### config.mk
export PLATFORM = ihp-sg13g2
export DESIGN_NAME = uart_rx_os16
export DESIGN_NICKNAME = d
export VERILOG_FILES = /design/src/rtl/uart_pkg.sv /design/src/rtl/baud_tick_gen.sv /design/src/rtl/uart_rx_os16.sv
export SDC_FILE = /design/constraint.sdc
export NUM_CORES = 1
export LEC_CHECK = 0
export ABC_AREA = 1
export BUFFER_PORTS_ARGS = -buffer_cell sg13g2_buf_2
export CAP_MARGIN = 0
export CORE_MARGIN = 20
export CORE_UTILIZATION = 35
export DETAILED_ROUTE_END_ITERATION = 8
export GPL_TIMING_DRIVEN = 0
export HOLD_SLACK_MARGIN = 0.08
export PLACE_DENSITY = 0.6
export SETUP_SLACK_MARGIN = 0.15
export SLEW_MARGIN = 10
export SYNTH_ARGS = -nofsm -noshare
export SYNTH_HDL_FRONTEND = slang
export SYNTH_HIERARCHICAL = 1
export SYNTH_SLANG_ARGS = --single-unit
### constraint.sdc
create_clock -name sysclk -period 1.5 [get_ports sysclk]
set_clock_uncertainty 0.2 [all_clocks]
set_input_delay 0.225 -clock sysclk [delete_from_list [all_inputs] [get_ports sysclk]]
set_output_delay 0.225 -clock sysclk [all_outputs]
set_load 0.05 [all_outputs]
### src/rtl/uart_pkg.sv
// Shared types and constants for the 16x-oversampled UART receiver.
package uart_pkg;

  typedef enum logic [2:0] {
    IDLE,
    START,
    DATA,
    PARITY,
    STOP,
    BREAK
  } rx_state_e;

  localparam int OS_RATE   = 16;
  localparam int OS_MID    = 7;
  localparam int OS_LAST   = 15;
  localparam int DATA_BITS = 8;

  // Expected parity bit for a data byte; odd=1 selects odd parity.
  function automatic logic parity_bit(input logic [DATA_BITS-1:0] d, input logic odd);
    return (^d) ^ odd;
  endfunction

endpackage

### src/rtl/baud_tick_gen.sv
// Free-running divider: one-cycle tick every DIV sysclk cycles.
module baud_tick_gen #(
  parameter int DIV = 326
) (
  input  logic sysclk,
  input  logic rst_n,
  output logic tick
);
  localparam int CW = (DIV > 1) ? $clog2(DIV) : 1;

  if (DIV < 2 || DIV > 65535) begin : g_bad_div
    $error("baud_tick_gen: DIV out of range 2..65535");
  end

  logic [CW-1:0] cnt_q, cnt_d;

  assign tick = (cnt_q == CW'(DIV - 1));

  always_comb begin
    cnt_d = tick ? '0 : cnt_q + 1'b1;
  end

  always_ff @(posedge sysclk or negedge rst_n) begin
    if (!rst_n) cnt_q <= '0;
    else        cnt_q <= cnt_d;
  end

endmodule

### src/rtl/uart_rx_os16.sv
// 8N1 UART receiver, 16x oversampled from a tick enable, valid/ack output.
// Define UART_RX_PARITY_EN to add a parity bit between data and stop.
module uart_rx_os16
  import uart_pkg::*;
#(
  parameter int DIV        = 326,
  parameter int PARITY_ODD = 0
) (
  input  logic       sysclk,
  input  logic       rst_n,
  input  logic       rxd,
  input  logic       rx_ack,
  output logic [7:0] rx_data,
  output logic       rx_valid,
  output logic       overrun,
  output logic       frame_err,
  output logic       parity_err,
  output logic       busy
);
  localparam int OS_W = $clog2(OS_RATE);
  localparam int BI_W = $clog2(DATA_BITS);

  if (PARITY_ODD != 0 && PARITY_ODD != 1) begin : g_bad_parity_odd
    $error("uart_rx_os16: PARITY_ODD must be 0 or 1");
  end

  logic tick;

  baud_tick_gen #(.DIV(DIV)) u_tick (
    .sysclk (sysclk),
    .rst_n  (rst_n),
    .tick   (tick)
  );

  // Two-flop synchronizer; idles high so reset does not look like a start bit.
  logic rx_meta_q, rxs_q;

  always_ff @(posedge sysclk or negedge rst_n) begin
    if (!rst_n) begin
      rx_meta_q <= 1'b1;
      rxs_q     <= 1'b1;
    end else begin
      rx_meta_q <= rxd;
      rxs_q     <= rx_meta_q;
    end
  end

  rx_state_e            state_q, state_d;
  logic [OS_W-1:0]      os_q, os_d;
  logic [BI_W-1:0]      bit_q, bit_d;
  logic [DATA_BITS-1:0] shift_q, shift_d;
  logic [7:0]           rx_data_q, rx_data_d;
  logic                 rx_valid_q, rx_valid_d;
  logic                 overrun_q, overrun_d;
  logic                 frame_err_q, frame_err_d;
  logic                 parity_err_q, parity_err_d;
  logic                 deliver;
`ifdef UART_RX_PARITY_EN
  logic                 pbad_q, pbad_d;
`endif

  always_comb begin
    state_d      = state_q;
    os_d         = os_q;
    bit_d        = bit_q;
    shift_d      = shift_q;
    frame_err_d  = 1'b0;
    parity_err_d = 1'b0;
    deliver      = 1'b0;
`ifdef UART_RX_PARITY_EN
    pbad_d       = pbad_q;
`endif
    if (tick) begin
      case (state_q)
        IDLE: begin
          os_d = '0;
          if (!rxs_q) state_d = START;
        end
        START: begin
          os_d = os_q + 1'b1;
          if (os_q == OS_W'(OS_MID)) begin
            os_d    = '0;
            bit_d   = '0;
            state_d = rxs_q ? IDLE : DATA;
`ifdef UART_RX_PARITY_EN
            pbad_d  = 1'b0;
`endif
          end
        end
        DATA: begin
          os_d = os_q + 1'b1;
          if (os_q == OS_W'(OS_LAST)) begin
            shift_d[bit_q] = rxs_q;
            bit_d          = bit_q + 1'b1;
            if (bit_q == BI_W'(DATA_BITS - 1)) begin
`ifdef UART_RX_PARITY_EN
              state_d = PARITY;
`else
              state_d = STOP;
`endif
            end
          end
        end
`ifdef UART_RX_PARITY_EN
        PARITY: begin
          os_d = os_q + 1'b1;
          if (os_q == OS_W'(OS_LAST)) begin
            pbad_d       = (rxs_q != parity_bit(shift_q, PARITY_ODD[0]));
            parity_err_d = pbad_d;
            state_d      = STOP;
          end
        end
`endif
        STOP: begin
          os_d = os_q + 1'b1;
          if (os_q == OS_W'(OS_LAST)) begin
            os_d        = '0;
            frame_err_d = !rxs_q;
            state_d     = rxs_q ? IDLE : BREAK;
`ifdef UART_RX_PARITY_EN
            deliver     = rxs_q && !pbad_q;
`else
            deliver     = rxs_q;
`endif
          end
        end
        BREAK: begin
          os_d = '0;
          if (rxs_q) state_d = IDLE;
        end
        default: begin
          os_d    = '0;
          state_d = IDLE;
        end
      endcase
    end
  end

  // Delivery beats a same-cycle ack; overrun only when an unacked byte is lost.
  always_comb begin
    rx_data_d  = rx_data_q;
    rx_valid_d = rx_valid_q;
    overrun_d  = overrun_q;
    if (deliver) begin
      rx_data_d  = shift_q;
      rx_valid_d = 1'b1;
      if (rx_valid_q) overrun_d = !rx_ack;
    end else if (rx_ack && rx_valid_q) begin
      rx_valid_d = 1'b0;
      overrun_d  = 1'b0;
    end
  end

  always_ff @(posedge sysclk or negedge rst_n) begin
    if (!rst_n) begin
      state_q      <= IDLE;
      os_q         <= '0;
      bit_q        <= '0;
      shift_q      <= '0;
      rx_data_q    <= '0;
      rx_valid_q   <= 1'b0;
      overrun_q    <= 1'b0;
      frame_err_q  <= 1'b0;
      parity_err_q <= 1'b0;
    end else begin
      state_q      <= state_d;
      os_q         <= os_d;
      bit_q        <= bit_d;
      shift_q      <= shift_d;
      rx_data_q    <= rx_data_d;
      rx_valid_q   <= rx_valid_d;
      overrun_q    <= overrun_d;
      frame_err_q  <= frame_err_d;
      parity_err_q <= parity_err_d;
    end
  end

`ifdef UART_RX_PARITY_EN
  always_ff @(posedge sysclk or negedge rst_n) begin
    if (!rst_n) pbad_q <= 1'b0;
    else        pbad_q <= pbad_d;
  end
  assign parity_err = parity_err_q;
`else
  assign parity_err = 1'b0;
`endif

  assign rx_data   = rx_data_q;
  assign rx_valid  = rx_valid_q;
  assign overrun   = overrun_q;
  assign frame_err = frame_err_q;
  assign busy      = (state_q != IDLE);

endmodule

Word level (Yosys, flattened, before mapping):

Index checks and enable logic that the tools add are counted.

* input port bits: 4
* flip-flop bits (word level): 40
* logic and storage cells: 72
* output and inout bits: 13

* add/sub/neg operators: 3
* muxes and demuxes: 29
* $lt $le $gt $ge: 2
* eq/ne operators: 15
* reductions and logical operators: 12

Operators by type and width (number)
* $mux 3: 9
* $pmux 3 s5: 1
* $ne 2x2->1 const B: 7
* $pmux 4 s3: 1
* $mux 1: 11
* $add 9x1->9 const B: 1
* $eq 3x3->1 const B: 3
* $eq 9x9->1 const B: 1
* $mux 9: 1
* $bwmux 8: 1
* $mux 4: 2
* $reduce_and 7->1: 1
* $pmux 3 s2: 1
* $add 4x1->4 const B: 1
* $eq 4x3->1 const B: 1
* $eq 4x4->1 const B: 1
* $lt 3x4->1 const B: 1
* $reduce_and 4->1: 1
* $reduce_bool 2->1: 2
* $add 3x1->3 const B: 1
* $demux 1 s3: 1
* $eq 3x1->1 const B: 1
* $eq 3x2->1 const B: 1
* $ge 3x1->1 const B: 1
* 7 further kinds: 9

Longest topological paths before layout:

Gate-level depths: netlist of the first run.

* depth after elaboration: 6
* mapped depth: 11
* depth with buffers taken out: 11

Hierarchy:

Netlist of the first run, hierarchy kept.

By module, submodules not included
* uart_rx_os16: instances 1, area each 2703.4 µm², seq. area each 1518.7 µm², cells each 178
* baud_tick_gen: instances 1, area each 736.6 µm², seq. area each 440.9 µm², cells each 43

Least setup slack after synthesis of the first run:

No wires, ideal clock.

* path kind: register to register
* start point: register u_tick.cnt_q[5]
* end point: register rx_data_q[5] (netlist: rx_data[5])
* library setup time: 122 ps
* arrival: 1244 ps
* cell stages (with the launch flop): 12
* clock period less this slack: 1566 ps
* path slack: -66 ps
* buffers on the path: 1
* required time: 1178 ps
* cells stage by stage: dfrbpq_1 -> inv_1 -> nand4_1 -> nor3_1 -> nand2_1 -> inv_1 -> inv_1 -> nor3_2 -> nand2_2 -> buf_4 -> nand2_1 -> o21ai_1

* cells in the longest elaborated chain, start to end: 2

Ends and longest elaborated chain
* start: declaration: RTL line baud_tick_gen.sv:15 `logic [CW-1:0] cnt_q, cnt_d;`
* start signal: assignment: RTL line baud_tick_gen.sv:25 `else cnt_q <= cnt_d;`
* $eq 9x9->1: RTL line baud_tick_gen.sv:17 `assign tick = (cnt_q == CW'(DIV - 1));`
* via tick: RTL line uart_rx_os16.sv:27 `logic tick;`
* $mux 1: RTL line uart_rx_os16.sv:73 `if (tick) begin`
* end signal: assignment: RTL line uart_rx_os16.sv:170 `rx_data_q <= rx_data_d;`
* end: declaration: RTL line uart_rx_os16.sv:52 `logic [7:0] rx_data_q, rx_data_d;`

The timed path passes the listed nets, and every way through them passes these cells.
A chain may end at the register's enable or synchronous reset.

Worst setup path after layout of the first run:

* start point: register u_tick.cnt_q[3]
* end point: register u_tick.cnt_q[3]

* cells in the longest elaborated chain, start to end: 2
* elaborated cells between the ends (all ways): 3
* those cells by class: add/sub: 1; eq/ne: 1; mux: 1

Ends and longest elaborated chain
* $add 9x1->9 / $eq 9x9->1 (equally long branches): RTL line baud_tick_gen.sv:20, baud_tick_gen.sv:17
* $mux 9 (*): RTL line baud_tick_gen.sv:20 `cnt_d = tick ? '0 : cnt_q + 1'b1;`
* via u_tick.cnt_d[3]: RTL line baud_tick_gen.sv:15

Mark *: on every way through the listed nets, which the timed path passes. The rest lies on a longest branch.

==> flow_summary.ini, run 1 <==
[clock_tree]
cts.clk_slew.worst_paths_ns = 0.04
cts_tree = built
clock_latency_ns = 0.23
numCtsBuffers = 9
ctsLongestPathBuffers = 2
htree_levels = 3
cts.sinks = 40
root_buffer = buf_4

[drt]
drc = 0
dr.first_iter.drc_count = 96
top_layer = Metal4
wl_metal2_mm = 3.46
wl_metal4_um = 345
wl_metal3_mm = 2.71
drt-total-wl_mm = 6.51
antenna_left = 0
via_per_inst = 5.53
firstDrtPassIters = 4
num_vias = 1715
wl_per_cell_um = 21.0

[yosys]
synth-xor-area-share_pct = 2.11
synth_cell_types = 23
synth_top_area_share_pct = 57.0
syn-instance-count = 221
yosysWarnings = 4
netlist_area_um2 = 3440
synthMostInstantiatedCell = nand2_1
muxShareOfSynthArea_pct = 0
synth_comb_area_leader = simple AND/OR/NAND/NOR gates
ys_seq_area_share_pct = 57.0
synth_flop_cell = dfrbpq_1
yosys-top-cells-area = dfrbpq_1, nand2_1, o21ai_1, inv_1, nand3_1
synth_compound_area_share_pct = 7.22
yosys-top-cells-count = nand2_1, dfrbpq_1, inv_1
syn_avg_cell_area_um2 = 15.6
synth_fp_nets = 225
yosys.area_share.simple_pct = 27.8
ys_ff_latch = 40
synth_largest_area_cell = dfrbpq_1

[floorplan]
pin_count = 17
start_util_pct = 36.8
num_rows = 25
taps = 0
die-area_um2 = 19400
core_area_um2 = 9340
dieWidth_um = 139
die_h_um = 139

[pwr]
p_sw_w = 0.000269
pwr-share-clk_pct = 25.8
total_leakage_power_nw = 324
power_frac_comb_pct = 2.1
p_int_w = 0.00172
ir_drop_uv = 7350
p_per_area_nw_per_um2 = 429
sw_frac_of_total_pct = 13.5
power_frac_seq_pct = 72.1

[cells_and_area]
fillCellCount = 541
final_nets = 309
syn2layout_area_growth_pct = 34.7
final_core_util_pct = 49.6
layout-drive-gt1-share_pct = 29.4
antenna_cells = 0

[outcome]
violations = negative setup slack
outcome = complete, but fails checks

[timing]
final-hold-violation-count = 0
fmax_ghz = 0.569
slew_viol_final = 0
rsz0062_at_grt = true
tightest_slew_ns = 0.240
final.min_clock_period_ns = 1.76
worst_slack_ns = -0.258
drv_fanout = 0
setup_viol = 26
post-route-period-util_pct = 117
slew_headroom_pct = 90.4

[grt]
antenna_found_initial = 0
grt_max_degree = 9
grt_first_pass_wirelength_mm = 8.98
grt-ovfl-total = 0
grt_util_all_layers_pct = 4.11
grt_pass1_vias = 1569

[worst_hold_path]
min_path_cells = 2
hold_class = reg2reg
hp-start = rx_data[5]
hold_end = rx_data[5]

[setup_path]
r2r_end = u_tick/cnt_q[3]
reg2reg_from = u_tick/cnt_q[3]
path_class = reg2reg
start_kind = flop
crit_required_ns = 1.39
crit_arrival_ns = 1.64
crit_fanout = 2
r2r_cells = 18
endpoint_kind = flop
r2r_slack_ns = -0.26

[run]
cap_violations = 0

[place]
hpwlAfterDp_mm = 3.83
io_buffers = 15
place_congestion = 0.473
pre_cts_ws_ns = -0.570
[kinds of logic after synthesis]
family,count (synthesis)
XOR/XNOR,5
AND/OR/NAND/NOR,115
buffers and inverters,33
flip-flops,40
AO/OA/AOI/OAI,27
other,1
[per-layer routing]
metal   global-route usage (%)  vias up
Metal1                       -      915
Metal2                    9.76      746
Metal3                    6.99       54
Metal4                       0        0
Metal5                       0        -
[critical path: stages, from the launching register on]
cell	delay, ns
dfrbpq_2	0.19
inv_2	0.03
buf_1	0.07
buf_1	0.07
buf_1	0.07
buf_1	0.06
buf_1	0.07
buf_1	0.07
buf_1	0.06
buf_1	0.06
buf_1	0.06
buf_1	0.07
buf_1	0.07
buf_1	0.08
buf_1	0.07
buf_1	0.06
buf_1	0.06
buf_1	0.08
xnor2_1	0.10
[per-stage QoR]
| stage | cells | power [W] | instance area [um2] | setup TNS [ns] | hold WS (ns) |
|---|---|---|---|---|---|
| global placement | 236 | 0.00148 | 3600 | -2.74 | -0.0157 |
| global route | 310 | 0.00204 | 4630 | -5.50 | 0.102 |
| floorplan | 221 | 0.00146 | 3460 | 0 | -0.0164 |
| CTS | 285 | 0.00200 | 4150 | -0.256 | 0.0912 |
| finish | 310 | 0.00199 | 4630 | -2.50 | 0.0863 |
| detailed placement | 246 | 0.00149 | 3670 | -6.99 | -0.0158 |
[layout make-up]
cell class / count / area, um2 / share of cell area, %
Inverter: 30 / 187 / 4.03
Buffer: 3 / 39.9 / 0.862
Sequential cell: 40 / 1970 / 42.4
Multi-Input combinational cell: 147 / 1420 / 30.6
Tie cell: 1 / 7.26 / 0.157
Timing Repair Buffer: 73 / 835 / 18.0
Clock buffer: 16 / 181 / 3.92
[how the worst max path moves through the flow]
stage,from,end,cells past startpoint
2_1_floorplan,u_tick/cnt_q[3],rx_data[0],10
3_3_place_gp,u_tick/cnt_q[3],rx_data[0],10
3_5_place_dp,u_tick/cnt_q[3],rx_data[0],12
4_1_cts,u_tick/cnt_q[5],rx_data[7],12
5_1_grt,u_tick/cnt_q[3],u_tick/cnt_q[3],18
6_report,u_tick/cnt_q[3],u_tick/cnt_q[3],18
[placed cells by master, fill, tap and decap left out, types with 4 or more instances in the layout]
cell	n
nand2_2	24
nor2b_1	6
o21ai_1	20
buf_4	10
nor3_2	5
buf_8	11
inv_1	25
nor3_1	4
nand2_1	28
nor2b_2	7
dfrbpq_1	37
buf_1	48
xnor2_1	4
nor2_1	15
nor2_2	4
nand3_1	18
buf_2	18
[power by group through the flow]
stage          sequential (W)  clock, W  combinational, W
2_1_floorplan         0.00145         0        0.00000822
3_3_place_gp          0.00145         0         0.0000313
3_5_place_dp          0.00145         0         0.0000360
4_1_cts               0.00143  0.000528         0.0000411
5_1_grt               0.00143  0.000564         0.0000449
6_report              0.00143  0.000512         0.0000409
[state kept, by name (all words and copies together) (netlist names)]
name          count
os_q              4
rx_data           8
overrun           1
state_q           3
rx_meta_q         1
u_tick/cnt_q      9
frame_err         1
rxs_q             1
shift_q           8
bit_q             3
rx_valid          1
[what timing repair did]
action / 4_1_cts / 5_1_grt
pin swaps: 7 / 11
setup buffers: 20 / 25
resized for setup: 20 / 50
endpoints found under the setup margin: 26 / 34
hold endpoints to repair: 4 / 0
hold buffers: 3 / 0
No activity file was read; power rests on OpenSTA's default activity.
==> run 2: changes to the inputs <==
- ABC_AREA: 1 -> unset
- PLACE_DENSITY: 0.6 -> 0.59
==> flow_summary.ini, run 2 <==
[drt]
antenna_left = 0
wl_per_cell_um = 24.3
drt-total-wl_mm = 6.72
num_vias = 1689
via_per_inst = 6.12
wl_metal2_mm = 3.71
dr.first_iter.drc_count = 102
wl_metal4_um = 175
firstDrtPassIters = 4
drc = 0
wl_metal3_mm = 2.84

[setup_path]
crit_arrival_ns = 1.60
slowest_delay_ns = 0.20
crit_cells = 11
endpoint_kind = flop
crit_fanout = 7
path_class = reg2reg
start_kind = flop
r2r_cells = 11
crit_required_ns = 1.41
cp_top_family = simple AND/OR/NAND/NOR gates
path_cells = buf_8, buf_16, and3_1, buf_1, and3_1, and2_2, nand4_1, buf_4, buf_1, nor3_2, mux2_1
crit_buf_inv = 5
slowest_stage = dfrbpq_2

[yosys]
ys_seq_area_share_pct = 52.3
synth_flop_cell = dfrbpq_1
netlist_area_um2 = 3750
synth_top_area_share_pct = 52.3
syn_avg_cell_area_um2 = 19.3
synth_cell_types = 35
synth_largest_area_cell = dfrbpq_1
yosysWarnings = 4
syn-instance-count = 194
synth_fp_nets = 198
yosys-top-cells-area = dfrbpq_1, mux2_1, o21ai_1, nand4_1, inv_1
ys_ff_latch = 40
synthMostInstantiatedCell = dfrbpq_1
yosys-top-cells-count = dfrbpq_1, mux2_1, inv_1

[place]
place_congestion = 0.469
pre_cts_ws_ns = -0.368
io_buffers = 15
hpwlAfterDp_mm = 4.38

[pwr]
p_per_area_nw_per_um2 = 412
total_leakage_power_nw = 365
total_power_w = 0.00197
ir_drop_uv = 3800

[clock_tree]
cts.sinks = 40
cts_tree = built
numCtsBuffers = 9
cts.clk_slew.worst_paths_ns = 0.04
root_buffer = buf_4
ctsLongestPathBuffers = 2
htree_levels = 3
clock_latency_ns = 0.23

[cells_and_area]
final_nets = 276
antenna_cells = 0
fillCellCount = 597
regArea_um2 = 1970
final_cell_mix = buf_1, dfrbpq_1, buf_2, mux2_1
syn2layout_area_growth_pct = 27.9
layout-drive-gt1-share_pct = 26.8
largest_register_ffs = 9
top_register = u_tick/cnt_q
final_common_cell = buf_1
multi_input_area_um2 = 1630

[timing]
final-hold-violation-count = 0
slew_headroom_pct = 89.0
rsz0062_at_grt = true
setup_viol = 30
final.min_clock_period_ns = 1.69
fmax_ghz = 0.590
tightest_slew_ns = 0.275
slew_viol_final = 0
worst_slack_ns = -0.195
post-route-period-util_pct = 113
drv_fanout = 0

[run]
cap_violations = 0

[grt]
grt-ovfl-total = 0
grt_pass1_vias = 1642
grt_first_pass_wirelength_mm = 10.5
grt_util_all_layers_pct = 4.67
grt_max_degree = 9
antenna_found_initial = 0

[worst_hold_path]
hold_class = reg2reg
min_path_cells = 2

[floorplan]
start_util_pct = 37.0
num_rows = 26
dieWidth_um = 143
die_h_um = 143
core_area_um2 = 10100
die-area_um2 = 20600
pin_count = 17
taps = 0

[outcome]
violations = negative setup slack
outcome = complete, but fails checks
-- run 2: routing by layer --
layer   global-route usage [%]  up-vias  part of all wire, %
Metal1                       -      888                    -
Metal2                    11.9      758                   55
Metal3                    7.30       43                   42
Metal4                       0        0                  2.6
Metal5                       0        -                    0
-- run 2: cell type report --
type	count	area share (%)
Multi-Input combinational cell	128	33.9
Timing Repair Buffer	67	16.2
Inverter	14	1.85
Buffer	11	3.25
Sequential cell	40	41.0
Clock buffer	15	3.63
Tie cell	1	0.151
-- run 2: worst min-delay path, delay by kind of cell, from the launching register on --
family,cells,cell delay (ns)
flops,1,0.18
compound gates,1,0.05
buf+inv,1,0.04
-- run 2: stage by stage --
step                      cell area [um2]  hold WS (ns)  util [%]  setup TNS, ns  instances
after detailed placement             4010       -0.0139      39.6          -6.69        224
after global placement               3900       -0.0150      38.5          -1.54        209
after CTS                            4600         0.105      45.4          -1.09        270
final                                4800         0.102      47.3          -3.50        276
after global routing                 4800         0.121      47.3          -5.11        276
after floorplan                      3770       -0.0164         -              0        194
-- run 2: cell families after synthesis --
family	synth area share, %
other	0.194
buffers and inverters	6.20
multiplexers	9.20
flip-flops	52.3
AND/OR/NAND/NOR	21.9
XOR/XNOR	2.71
AO/OA/AOI/OAI	7.50
-- run 2: final timing paths --
kind                            slack, ns            start               to
worst max-delay path                -0.19  u_tick/cnt_q[0]       shift_q[3]
worst min-delay path                 0.10          overrun          overrun
worst max register to register      -0.19  u_tick/cnt_q[0]       shift_q[3]
worst min register to register       0.10          overrun          overrun
max in group asynchronous            0.30            rst_n       rx_data[5]
min in group asynchronous            0.13            rst_n  u_tick/cnt_q[0]
-- run 2: report_power, final --
part	internal (W)	switching [W]
clock network	0.000265	0.000247
logic	0.0000106	0.0000230
registers	0.00143	0.00000135
-- run 2: what timing repair did --
| item | CTS | global route |
|---|---|---|
| endpoints found under the hold margin | 4 | 0 |
| setup endpoints to repair | 30 | 31 |
| setup buffers | 28 | 6 |
| pin swaps | 16 | 11 |
| resized for setup | 26 | 18 |
| hold buffers | 3 | 0 |
==> run 3: changes to the inputs <==
- BUFFER_PORTS_ARGS: -buffer_cell sg13g2_buf_2 -> unset
- CAP_MARGIN: 0 -> 20
- CELL_PAD_IN_SITES_DETAIL_PLACEMENT: unset -> 1
- CELL_PAD_IN_SITES_GLOBAL_PLACEMENT: unset -> 1
- DONT_BUFFER_PORTS: unset -> 1
- PLACE_DENSITY: 0.59 -> 0.66
==> flow_summary.ini, run 3 (same netlist as run 2, synthesis figures left out) <==
[outcome]
outcome = complete, but fails checks
violations = max-fanout violations, negative setup slack

[run]
cap_violations = 0

[grt]
grt_max_degree = 41
grt_first_pass_wirelength_mm = 10.0
grt-ovfl-total = 0
grt_util_all_layers_pct = 4.41
grt_pass1_vias = 1648
antenna_found_initial = 0

[cells_and_area]
layoutNonFillerInstCount = 248
largest_register_ffs = 9
final_common_cell = dfrbpq_1
fillCellCount = 665
regArea_um2 = 1970
antenna_cells = 0
syn2layout_area_growth_pct = 20.1
layout-drive-gt1-share_pct = 21.8
final_cell_mix = dfrbpq_1, buf_1, mux2_1, buf_4, inv_1
top_register = u_tick/cnt_q
final_area_um2 = 4500
final_core_util_pct = 44.4
multi_input_area_um2 = 1620
final_nets = 248

[setup_path]
r2r_cells = 10
path_class = reg2reg
start_kind = flop
crit_required_ns = 1.42
crit_arrival_ns = 1.50
crit_fanout = 7
endpoint_kind = flop

[floorplan]
num_rows = 26
dieWidth_um = 143
pin_count = 17
start_util_pct = 37.0
die-area_um2 = 20600
die_h_um = 143
core_area_um2 = 10100
taps = 0

[place]
dp.cells = 203
place_area_um2 = 3830
place_congestion = 0.460
pre_cts_ws_ns = -0.354
io_buffers = 0
hpwlAfterDp_mm = 4.06

[timing]
slew_headroom_pct = 89.5
setup_viol = 17
final-hold-violation-count = 0
slew_viol_final = 0
rsz0062_at_grt = true
tns_ns = -0.744
final.min_clock_period_ns = 1.58
tightest_slew_ns = 0.262
worst_slack_ns = -0.0781
post-route-period-util_pct = 105
drv_fanout = 1
fmax_ghz = 0.634

[pwr]
total_leakage_power_nw = 358
power_frac_comb_pct = 1.7
p_int_w = 0.00170
p_sw_w = 0.000272
ir_drop_uv = 3720
sw_frac_of_total_pct = 13.8
power_frac_seq_pct = 72.3
pwr-share-clk_pct = 26.1
p_per_area_nw_per_um2 = 439

[drt]
dr.first_iter.drc_count = 81
num_vias = 1538
via_per_inst = 6.20
drc = 0
drt-total-wl_mm = 6.27
antenna_left = 0
firstDrtPassIters = 4
wl_per_cell_um = 25.3

[clock_tree]
htree_levels = 3
cts_tree = built
clock_latency_ns = 0.23
root_buffer = buf_4
numCtsBuffers = 9
ctsLongestPathBuffers = 2
cts.clk_slew.worst_paths_ns = 0.04
cts.sinks = 40

[worst_hold_path]
hold_class = reg2reg
min_path_cells = 1
==> run 3: cell count changes in the layout (fill, tap and decap cells not counted), sizes merged <==
| cell | previous run | this run |
|---|---|---|
| dlygate4sd3 | 3 | 4 |
| buf | 90 | 61 |
==> run 3: metrics by stage <==
| step | hold WS, ns | power, W |
|---|---|---|
| finish | 0.102 | 0.00198 |
| global route | 0.115 | 0.00204 |
| CTS | -0.0836 | 0.00197 |
| detailed placement | -0.00671 | 0.00145 |
| global placement | -0.0157 | 0.00145 |
| floorplan | -0.0164 | 0.00145 |
==> run 3: routing by layer <==
layer	vias to the layer above	global-route usage (%)	wire length, um
Metal1	827	-	-
Metal2	698	11.1	3500
Metal3	13	6.99	2730
Metal4	0	0	46
Metal5	-	0	0
==> run 3: area by class of cell <==
| cell class | count | area share [%] |
|---|---|---|
| plain buffers | 11 | 3.46 |
| tie cells | 1 | 0.161 |
| flip-flops and latches | 40 | 43.6 |
| clock buffers | 15 | 3.87 |
| multi-input cells | 128 | 36.1 |
| inverters | 14 | 1.97 |
| repair buffers | 39 | 10.8 |
==> run 3: worst max-delay path: stages, from the launching register on <==
cell      delay (ns)
dfrbpq_2        0.19
buf_8           0.07
buf_16          0.06
and3_1          0.12
and3_1          0.14
and2_2          0.12
nand4_1         0.11
buf_4           0.12
buf_1           0.08
nor3_2          0.08
mux2_1          0.17
==> run 3: worst paths after layout <==
check,startpoint,endpoint,slack [ns]
min reg2reg,u_tick/cnt_q[7],u_tick/cnt_q[7],0.10
min,u_tick/cnt_q[7],u_tick/cnt_q[7],0.10
min in group asynchronous,rst_n,u_tick/cnt_q[4],0.45
max,u_tick/cnt_q[0],shift_q[3],-0.08
max reg2reg,u_tick/cnt_q[0],shift_q[3],-0.08
max in group asynchronous,rst_n,rx_data[2],0.61
==> run 3: power groups by stage <==
stage	clock network, W	registers (W)	logic (W)
2_1_floorplan	0	0.00144	0.00000612
3_3_place_gp	0	0.00144	0.00000712
3_5_place_dp	0	0.00144	0.00000785
4_1_cts	0.000533	0.00143	0.0000127
5_1_grt	0.000578	0.00143	0.0000362
6_report	0.000515	0.00143	0.0000331
==> run 3: what timing repair did <==
| action | CTS | global route |
|---|---|---|
| setup buffers | 18 | 7 |
| pin swaps | 9 | 10 |
| resized for setup | 21 | 9 |
| setup endpoints to repair | 30 | 30 |
| hold buffers | 3 | 2 |
| endpoints found under the hold margin | 44 | 40 |
